--- src/rtl/pc_trace_streamer.sv ---
// pc_trace_streamer: captures committed (pc, instr) pairs into a FIFO and
// streams {seq, pc, instr} records over a valid/ready port. On halt it stops
// capturing, drains what is queued and then raises trace_done.
module pc_trace_streamer #(
  parameter int ADDR_WIDTH  = 8,
  parameter int INSTR_WIDTH = 16,
  parameter int DEPTH       = 16,
  parameter int SEQ_WIDTH   = 8
) (
  input  logic                                      clock,
  input  logic                                      reset,
  input  logic                                      enable,
  input  logic                                      commit_valid,
  input  logic [ADDR_WIDTH-1:0]                     commit_pc,
  input  logic [INSTR_WIDTH-1:0]                    commit_instr,
  input  logic                                      halt,
  output logic                                      trace_valid,
  input  logic                                      trace_ready,
  output logic [SEQ_WIDTH+ADDR_WIDTH+INSTR_WIDTH-1:0] trace_data,
  output logic [$clog2(DEPTH):0]                    fill_level,
  output logic                                      overflow,
  output logic [SEQ_WIDTH-1:0]                      drop_count,
  output logic                                      trace_done
);
  localparam int PW = $clog2(DEPTH);
  localparam int CW = PW + 1;
  localparam int RW = SEQ_WIDTH + ADDR_WIDTH + INSTR_WIDTH;

  typedef enum logic [1:0] {IDLE, CAPTURE, DRAIN, DONE} state_t;

  state_t               state, state_nxt;
  logic [RW-1:0]        mem [DEPTH];
  logic [PW-1:0]        rd_ptr, wr_ptr;
  logic [CW-1:0]        count, count_nxt;
  logic [SEQ_WIDTH-1:0] seq;
  logic                 push_req, push, pop, full, drop;

  // A commit is eligible only while capturing; a full FIFO still accepts it
  // when the head leaves in the same cycle.
  assign push_req = (state == CAPTURE) && commit_valid;
  assign full     = (count == CW'(DEPTH));
  assign pop      = (count != '0) && trace_ready;
  assign push     = push_req && (!full || pop);
  assign drop     = push_req && !push;

  // Occupancy after this cycle's push/pop; also used to detect drain completion.
  always_comb begin
    count_nxt = count;
    if (push && !pop)      count_nxt = count + CW'(1);
    else if (!push && pop) count_nxt = count - CW'(1);
  end

  // Next-state: halt wins over enable; drain finishes the cycle the FIFO empties.
  always_comb begin
    state_nxt = state;
    case (state)
      IDLE:    if (halt) state_nxt = DRAIN; else if (enable) state_nxt = CAPTURE;
      CAPTURE: if (halt) state_nxt = DRAIN; else if (!enable) state_nxt = IDLE;
      DRAIN:   if (count_nxt == '0) state_nxt = DONE;
      default: state_nxt = DONE;
    endcase
  end

  // State, pointers, sequence number and drop accounting.
  always_ff @(posedge clock) begin
    if (reset) begin
      state      <= IDLE;
      rd_ptr     <= '0;
      wr_ptr     <= '0;
      count      <= '0;
      seq        <= '0;
      overflow   <= 1'b0;
      drop_count <= '0;
    end else begin
      state <= state_nxt;
      count <= count_nxt;
      if (push) wr_ptr <= wr_ptr + PW'(1);
      if (pop)  rd_ptr <= rd_ptr + PW'(1);
      // seq advances on dropped commits too so the sink can see the gap
      if (push_req) seq <= seq + SEQ_WIDTH'(1);
      if (drop) begin
        overflow <= 1'b1;
        if (drop_count != '1) drop_count <= drop_count + SEQ_WIDTH'(1);
      end
    end
  end

  // Record storage; contents are only meaningful between rd_ptr and wr_ptr.
  always_ff @(posedge clock) begin
    if (push) mem[wr_ptr] <= {seq, commit_pc, commit_instr};
  end

  assign trace_valid = (count != '0);
  assign trace_data  = trace_valid ? mem[rd_ptr] : '0;
  assign fill_level  = count;
  assign trace_done  = (state == DONE);
endmodule

--- config.mk ---
export PLATFORM = ihp-sg13g2
export DESIGN_NAME = pc_trace_streamer
export DESIGN_NICKNAME = d
export VERILOG_FILES = /design/src/rtl/pc_trace_streamer.sv
export SDC_FILE = /design/constraint.sdc
export NUM_CORES = 1
export LEC_CHECK = 0
export BUFFER_PORTS_ARGS = -buffer_cell sg13g2_buf_2
export CAP_MARGIN = 20
export CORE_MARGIN = 20
export CORE_UTILIZATION = 57
export CTS_CLUSTER_DIAMETER = 120
export CTS_CLUSTER_SIZE = 6
export DETAILED_ROUTE_END_ITERATION = 6
export GPL_TIMING_DRIVEN = 0
export HOLD_SLACK_MARGIN = 0.15
export PLACE_DENSITY = 0.77
export SETUP_SLACK_MARGIN = 0.02
export SLEW_MARGIN = 20
export SYNTH_ARGS = -nofsm -noshare
export SYNTH_HDL_FRONTEND = slang
export SYNTH_SLANG_ARGS = --single-unit
--- constraint.sdc ---
create_clock -name clock -period 1.9 [get_ports clock]
set_input_delay 0.095 -clock clock [delete_from_list [all_inputs] [get_ports clock]]
set_output_delay 0.095 -clock clock [all_outputs]
set_load 0.005 [all_outputs]
==> run_results.csv, run 1 <==
group,metric,value,unit
clock_network,clockRootBuffer,"buf_16",
drt,wirelength,98800,µm
place,dp.cells,2466,
drt,final_antenna_net_count,0,
power,power_frac_comb,0.123,
sta,timing.final.crit_share,0.933,
setup_path,r2r_end,"mem[15][27]",
worst_hold_path,min_to,"mem[9][28]",
setup_path,cp_num_buf_inv,6,
floorplanning,die_h,329,µm
global_route,overflow,0,
place,placed_area,0.0530,mm²
setup_path,slowest_stage,"buf_2",
clock_network,cts.sinks,548,
global_route,grt_pass1_wl,143000,µm
clock_network,htree_levels,4,
global_route,grt_max_degree,17,
place,globalplace.congestion,0.491,
sta,fmax,0.564,GHz
sta,drv_fanout,1,
setup_path,critical_path.top_delay_family,"buffers and inverters",
setup_path,crit_fanout,8,
yosys,ys_seq_area_frac,0.564,
setup_path,crit_path_cell_trace,"nand3b_1 -> buf_4 -> buf_2 -> a21o_1 -> buf_8 -> nor4_1 -> buf_4 -> buf_8 -> buf_2 -> mux2_1",
worst_hold_path,hp-class,"reg -> reg",
setup_path,timing.reg2reg.setup_slack,130,ps
floorplanning,core_area,0.0818,mm²
floorplanning,taps,0,
layout,drive_gt1_frac,0.149,
floorplanning,initial_core_util,0.582,
drt,vias,15900,
layout,fillCellCount,3049,
setup_path,r2r-start,"state[1]",
sta,drv_slew,0,
layout,design_area,0.0599,mm²
yosys,synth-seq-cells,548,
setup_path,endpoint_kind,"flip-flop",
yosys,synth-warning-count,1,
sta,tightestPinTransition,304,ps
drt,wl_per_cell,37.6,µm
power,power_leakage,1910,nW
setup_path,cp-start-kind,"flip-flop",
global_route,grt_pass1_vias,17400,
layout,fin_nets,2651,
setup_path,cp.required,2120,ps
power,switching_share,0.176,
global_route,track_usage,0.119,
drt,via_per_inst,6.06,
yosys,synth.area.top_cells,"dfrbpq_1 56%, mux2_1 21%, mux4_1 10%, buf_16 2.6%, buf_8 1.8%",
layout,final_cell_count_no_fill,2624,
sta,rsz0062_at_grt,"no",
setup_path,rr_worst_depth,10,
worst_hold_path,hold_path_depth,2,
clock_network,clk_latency,340,ps
floorplanning,row_count,75,
power,peakVddDrop,0.00790,V
clock_network,cts-buffers-inserted,109,
drt,dr.pass1.iters,4,
sta,finalCriticalPeriod,1770,ps
setup_path,cp.arrival,1990,ps
clock_network,path_clk_slew,20,ps
place,post-dp-hpwl,74000,µm
outcome,status,"finished, violations left",
sta,setup_viol,0,
job,maxCapViolCount,0,
power,clkPwrFrac,0.375,
power,p_int,27.3,mW
global_route,antenna_found_initial,0,
sta,fin_skew,11.9,ps
setup_path,cpPeakStageDelay,210,ps
power,seqPwrFrac,0.502,
layout,n_antenna_cell,0,
floorplanning,die-area,0.108,mm²
layout,area_delta_synth_final,25.9,%
sta,slew_headroom,0.879,
power,total_power,33.2,mW
clock_network,clockBufferDepth,3,
power,switching_power,5.82,mW
setup_path,critPathKind,"reg -> reg",
yosys,synth_area_per_cell,27.5,µm²
yosys,syn_inst,1732,
yosys,yosysTopAreaCell,"dfrbpq_1",
yosys,synth_area,0.0476,mm²
drt,post-route-drc-count,0,
layout,seq_area,0.0269,mm²
sta,finalHoldViolCount,0,
power,power_density,553,mW/mm²
yosys,ys_types,35,
setup_path,crit_start,"state[1]",
place,io_buffers,51,
layout,multi_input_area,0.0175,mm²
drt,drtIter0Drc,756,
outcome,violations,"fanout limit",
yosys,synth_top_area_frac,0.564,
floorplanning,io_pins,78,
floorplanning,die_x,329,µm
sta,worst_hold_slack,289,ps
worst_hold_path,min-delay-start,"mem[9][28]",
clock_network,cts_tree,"built",
## Yosys cell counts (all sizes together)
library cell	count
nor2	40
xnor2	12
nand2b	2
a221oi	2
nor2b	36
a21o	1
xor2	11
and3	1
dfrbpq	548
nor4	5
or2	4
nor3	9
nand4	5
or3	2
nand3b	1
inv	13
buf	201
o21ai	43
tiehi	1
and2	6
a21oi	43
mux2	538
and4	3
or4	1
nand3	14
a22oi	2
nand2	60
mux4	128
## power groups by stage
| stage | Clock (mW) | Sequential, mW | Combinational (mW) |
|---|---|---|---|
| floorplan | 0 | 16.7 | 2.22 |
| global placement | 0 | 16.7 | 3.16 |
| detailed placement | 0 | 16.8 | 3.35 |
| CTS | 12.4 | 16.6 | 4.01 |
| global route | 12.9 | 16.7 | 4.38 |
| finish | 12.4 | 16.6 | 4.08 |
## through the flow
stage | setup WS, ps | setup TNS (ps) | util
6_report | 128 | 0 | 0.732
3_5_place_dp | -583 | -14490 | 0.648
2_1_floorplan | 616 | 0 | -
5_1_grt | 2.52 | 0 | 0.732
3_3_place_gp | 62.6 | 0 | 0.636
4_1_cts | 21.8 | 0 | 0.729
## routing by layer
metal | wire (µm) | up-vias | GRT usage
Metal5 | 277 | - | 0.00114
Metal4 | 2530 | 12 | 0.00351
Metal3 | 44000 | 293 | 0.193
Metal2 | 52000 | 7508 | 0.287
Metal1 | - | 8081 | -
## how the worst max path moves through the flow
| stage | endpoint | slack (ps) | cells after the start |
|---|---|---|---|
| 2_1_floorplan | mem[7][10] | 620 | 9 |
| 3_3_place_gp | trace_data[29] | 60 | 7 |
| 3_5_place_dp | trace_data[24] | -580 | 10 |
| 4_1_cts | mem[8][30] | 20 | 11 |
| 5_1_grt | trace_data[5] | 3 | 8 |
| 6_report | mem[15][27] | 130 | 10 |
## kinds of logic after synthesis
kind of cell              count (synthesis)  synth area share
and+or+nand+nor                         189            0.0340
DFF                                     548             0.564
xor gates and xnor gates                 23           0.00701
other                                     1          0.000152
AOI/OAI and AO/OA                        91            0.0178
muxes                                   666             0.308
buffers and inverters                   214            0.0694
## area by class of cell
type | instances | share of cell area
Tie cell | 548 | 0.0664
Multi-Input combinational cell | 969 | 0.291
Clock inverter | 1 | 0.000182
Clock buffer | 113 | 0.0856
Sequential cell | 548 | 0.448
Inverter | 13 | 0.00121
Timing Repair Buffer | 233 | 0.0472
Buffer | 199 | 0.0598
## worst reg2reg max path: cells and delay by family (launching register included)
kind / cells / stage delay, ps
mux: 1 / 210
flops: 1 / 190
compound gates: 1 / 140
simple gates: 2 / 290
buf+inv: 6 / 810
## cell usage in the layout (no fill, tap or decap), types with 2 or more instances in the layout
cell	n
nand2b_1	2
buf_8	79
and4_1	3
buf_1	137
mux2_1	538
or3_1	2
xor2_1	11
a21oi_2	2
nor2_1	38
dlygate4sd3_1	30
dfrbpq_1	545
nor3_1	6
mux4_1	128
a221oi_1	2
nor2_2	2
xnor2_1	12
nor4_1	4
o21ai_1	43
or2_1	4
nor2b_1	36
buf_16	147
nand2_1	59
a21oi_1	41
a22oi_1	2
nor3_2	3
tiehi	548
and2_1	6
nand4_1	5
buf_2	126
nand3_1	14
dfrbpq_2	3
inv_1	12
buf_4	26
## state kept, by name, indices dropped and copies added (netlist names), named ones only
register	flops
seq	8
fill_level	5
overflow	1
mem	512
drop_count	8
state	2
wr_ptr	4
rd_ptr	4
## timing repair
item / in CTS / in global routing
pin swaps: 8 / 9
hold buffers: 30 / 0
setup buffers: 14 / 2
endpoints found under the setup margin: 377 / 250
hold endpoints to repair: 207 / 0
resized for setup: 177 / 55
gates cloned: 0 / 0
(Power assumes the default switching activity.)
==> run 2: changes to the inputs <==
--- a/config.mk
+++ b/config.mk
@@ -7,14 +7,12 @@
 export LEC_CHECK = 0
 export BUFFER_PORTS_ARGS = -buffer_cell sg13g2_buf_2
 export CAP_MARGIN = 20
-export CORE_MARGIN = 20
-export CORE_UTILIZATION = 57
+export CORE_UTILIZATION = 45
 export CTS_CLUSTER_DIAMETER = 120
 export CTS_CLUSTER_SIZE = 6
 export DETAILED_ROUTE_END_ITERATION = 6
 export GPL_TIMING_DRIVEN = 0
 export HOLD_SLACK_MARGIN = 0.15
-export PLACE_DENSITY = 0.77
 export SETUP_SLACK_MARGIN = 0.02
 export SLEW_MARGIN = 20
 export SYNTH_ARGS = -nofsm -noshare
==> run 2 against run 1 <==
  * The flow still finishes with violations (fanout limit)
  * Setup slack gained 6.9 ps
  * Die area grew 20%
  * Design area shrank 0.13%
  * Clock skew shrank 1.9 ps
  * Count of clock-buffer cells in the layout is the same
  * Critical path depth is the same
  * Clock power is essentially flat
  * Critical path type unchanged
==> run_results.csv, run 2 (synthesis gave the netlist of run 1 again) <==
group,metric,value,unit
outcome,status,"finished, violations left",
outcome,violations,"fanout limit",
power,p_int,27.3,mW
layout,top_regs,"mem: 512 flops, drop_count: 8 flops, seq: 8 flops",
setup_path,cp.arrival,1980,ps
global_route,grt_pass1_vias,17300,
sta,fmax,0.567,GHz
setup_path,critPathKind,"reg -> reg",
setup_path,crit_path_end,"mem[13][1]",
floorplanning,io_pins,78,
global_route,antenna_found_initial,0,
setup_path,r2r_end,"mem[13][1]",
drt,wl_per_cell,38.5,µm
global_route,overflow,0,
setup_path,crit_path_cell_trace,"nand3b_1 -> buf_4 -> buf_1 -> a21oi_1 -> buf_4 -> and4_1 -> buf_4 -> buf_8 -> buf_2 -> mux2_1",
drt,via_per_inst,5.93,
power,seqPwrFrac,0.501,
global_route,grt_pass1_wl,145000,µm
layout,design_area,0.0598,mm²
place,post-dp-hpwl,75900,µm
setup_path,cp.required,2110,ps
global_route,grt_max_degree,17,
power,switching_power,5.85,mW
layout,final_cell_mix,"548 x tiehi, 545 x dfrbpq_1, 538 x mux2_1",
clock_network,htree_levels,4,
setup_path,timing.reg2reg.setup_slack,130,ps
drt,wl_metal3,47500,µm
sta,rsz0062_at_grt,"yes",
clock_network,clk_latency,340,ps
layout,largest-register,"mem",
setup_path,rr_worst_depth,10,
drt,post-route-drc-count,0,
setup_path,r2r-start,"state[1]",
place,placed_area,0.0530,mm²
floorplanning,die_x,360,µm
clock_network,cts.sinks,548,
layout,fillCellCount,5053,
layout,area_delta_synth_final,25.7,%
sta,drv_fanout,1,
floorplanning,taps,0,
layout,fin_nets,2645,
place,globalplace.congestion,0.470,
setup_path,critical_path.top_delay_family,"buffers and inverters",
power,clkPwrFrac,0.377,
setup_path,cp_common_cell,"buf_4",
floorplanning,core_area,0.104,mm²
worst_hold_path,hp-class,"reg -> reg",
floorplanning,row_count,85,
clock_network,path_clk_slew,20,ps
sta,tightestPinTransition,320,ps
drt,final_antenna_net_count,0,
drt,wl_metal2,51600,µm
drt,vias,15500,
drt,wirelength,101000,µm
layout,final_common_cell,"tiehi",
sta,slew_headroom,0.872,
clock_network,clockBufferDepth,3,
setup_path,crit_start,"state[1]",
layout,n_antenna_cell,0,
setup_path,cp-start-kind,"flip-flop",
setup_path,cpPeakStageDelay,230,ps
floorplanning,die-area,0.130,mm²
setup_path,slowest_stage,"buf_2",
sta,finalHoldViolCount,0,
power,peakVddDrop,0.00950,V
clock_network,cts-buffers-inserted,109,
power,power_frac_comb,0.122,
sta,fin_skew,9.94,ps
floorplanning,initial_core_util,0.456,
place,io_buffers,51,
floorplanning,die_h,360,µm
setup_path,endpoint_kind,"flip-flop",
power,switching_share,0.176,
sta,drv_slew,0,
layout,largest_reg_flops,512,
drt,drtIter0Drc,676,
sta,setup_viol,0,
layout,drive_gt1_frac,0.148,
clock_network,clockRootBuffer,"buf_16",
sta,finalCriticalPeriod,1770,ps
clock_network,cts_tree,"built",
global_route,track_usage,0.101,
power,power_density,554,mW/mm²
setup_path,cp_num_buf_inv,6,
place,dp_slack,-645,ps
drt,dr.pass1.iters,4,
power,power_leakage,3280,nW
job,maxCapViolCount,0,
sta,timing.final.crit_share,0.929,
sta,fin_ws,135,ps
drt,routed-wl-metal4,1660,µm
setup_path,path_depth,10,
setup_path,crit_fanout,8,
run 2: cell count changes in the layout (fill, tap and decap cells not counted):
cell	delta
a21oi_1	+1
a21oi_2	-1
buf_1	-1
buf_16	+1
buf_2	-1
buf_8	-4
dlygate4sd3_1	-1
nor4_1	-1
nor4_2	+1
run 2: how the worst min path moves through the flow:
stage               start          to  slack [ps]  depth (start not counted)
2_1_floorplan        halt    state[1]         230                          2
3_3_place_gp   mem[9][27]  mem[9][27]         280                          2
3_5_place_dp   mem[9][24]  mem[9][24]         280                          2
4_1_cts        mem[9][24]  mem[9][24]         290                          2
5_1_grt        mem[9][28]  mem[9][28]         310                          2
6_report       mem[0][27]  mem[0][27]         290                          2
run 2: per-stage QoR:
step,TNS (ps),std cells,power (mW),hold WS (ps),util
detailed placement,-22960,2466,20.1,282,0.508
CTS,0,2613,33.0,289,0.569
global placement,0,2330,19.9,279,0.498
global route,0,2618,34.0,313,0.573
finish,0,2618,33.2,286,0.573
floorplan,0,2279,18.9,227,-
run 2: tightest hold or removal path, cell delays in order, from the launching register on:
cell and delay [ps]:
dfrbpq_1 170, nand2_1 40, o21ai_1 40
run 2: final cells by class:
| cell class | instances | area [µm²] | area share |
|---|---|---|---|
| multi-input cells | 969 | 17500 | 0.292 |
| flip-flops and latches | 548 | 26900 | 0.449 |
| tie cells | 548 | 3980 | 0.0665 |
| inverters | 13 | 72.6 | 0.00121 |
| plain buffers | 198 | 3540 | 0.0592 |
| clock buffers | 113 | 5130 | 0.0857 |
| repair buffers | 228 | 2790 | 0.0466 |
| clock inverters | 1 | 10.9 | 0.000182 |
run 2: power by group through the flow:
stage	registers, mW	logic, mW	clock network (mW)
global placement	16.7	3.21	0
global route	16.7	4.35	13.0
CTS	16.6	3.83	12.6
finish	16.6	4.03	12.5
floorplan	16.7	2.22	0
detailed placement	16.7	3.38	0
run 2: metal layers:
metal   part of all wire  GRT usage  up-vias
Metal1                 -          -     8083
Metal2              0.51      0.237     7283
Metal3              0.47      0.172      152
Metal4             0.016   0.000452        2
Metal5          0.000050          0        -
run 2: repair_timing:
action                                  CTS  global route
hold endpoints to repair                201             0
pin swaps                                 6             8
resized for setup                       167            56
endpoints found under the setup margin  378           196
hold buffers                             29             0
setup buffers                             5             7
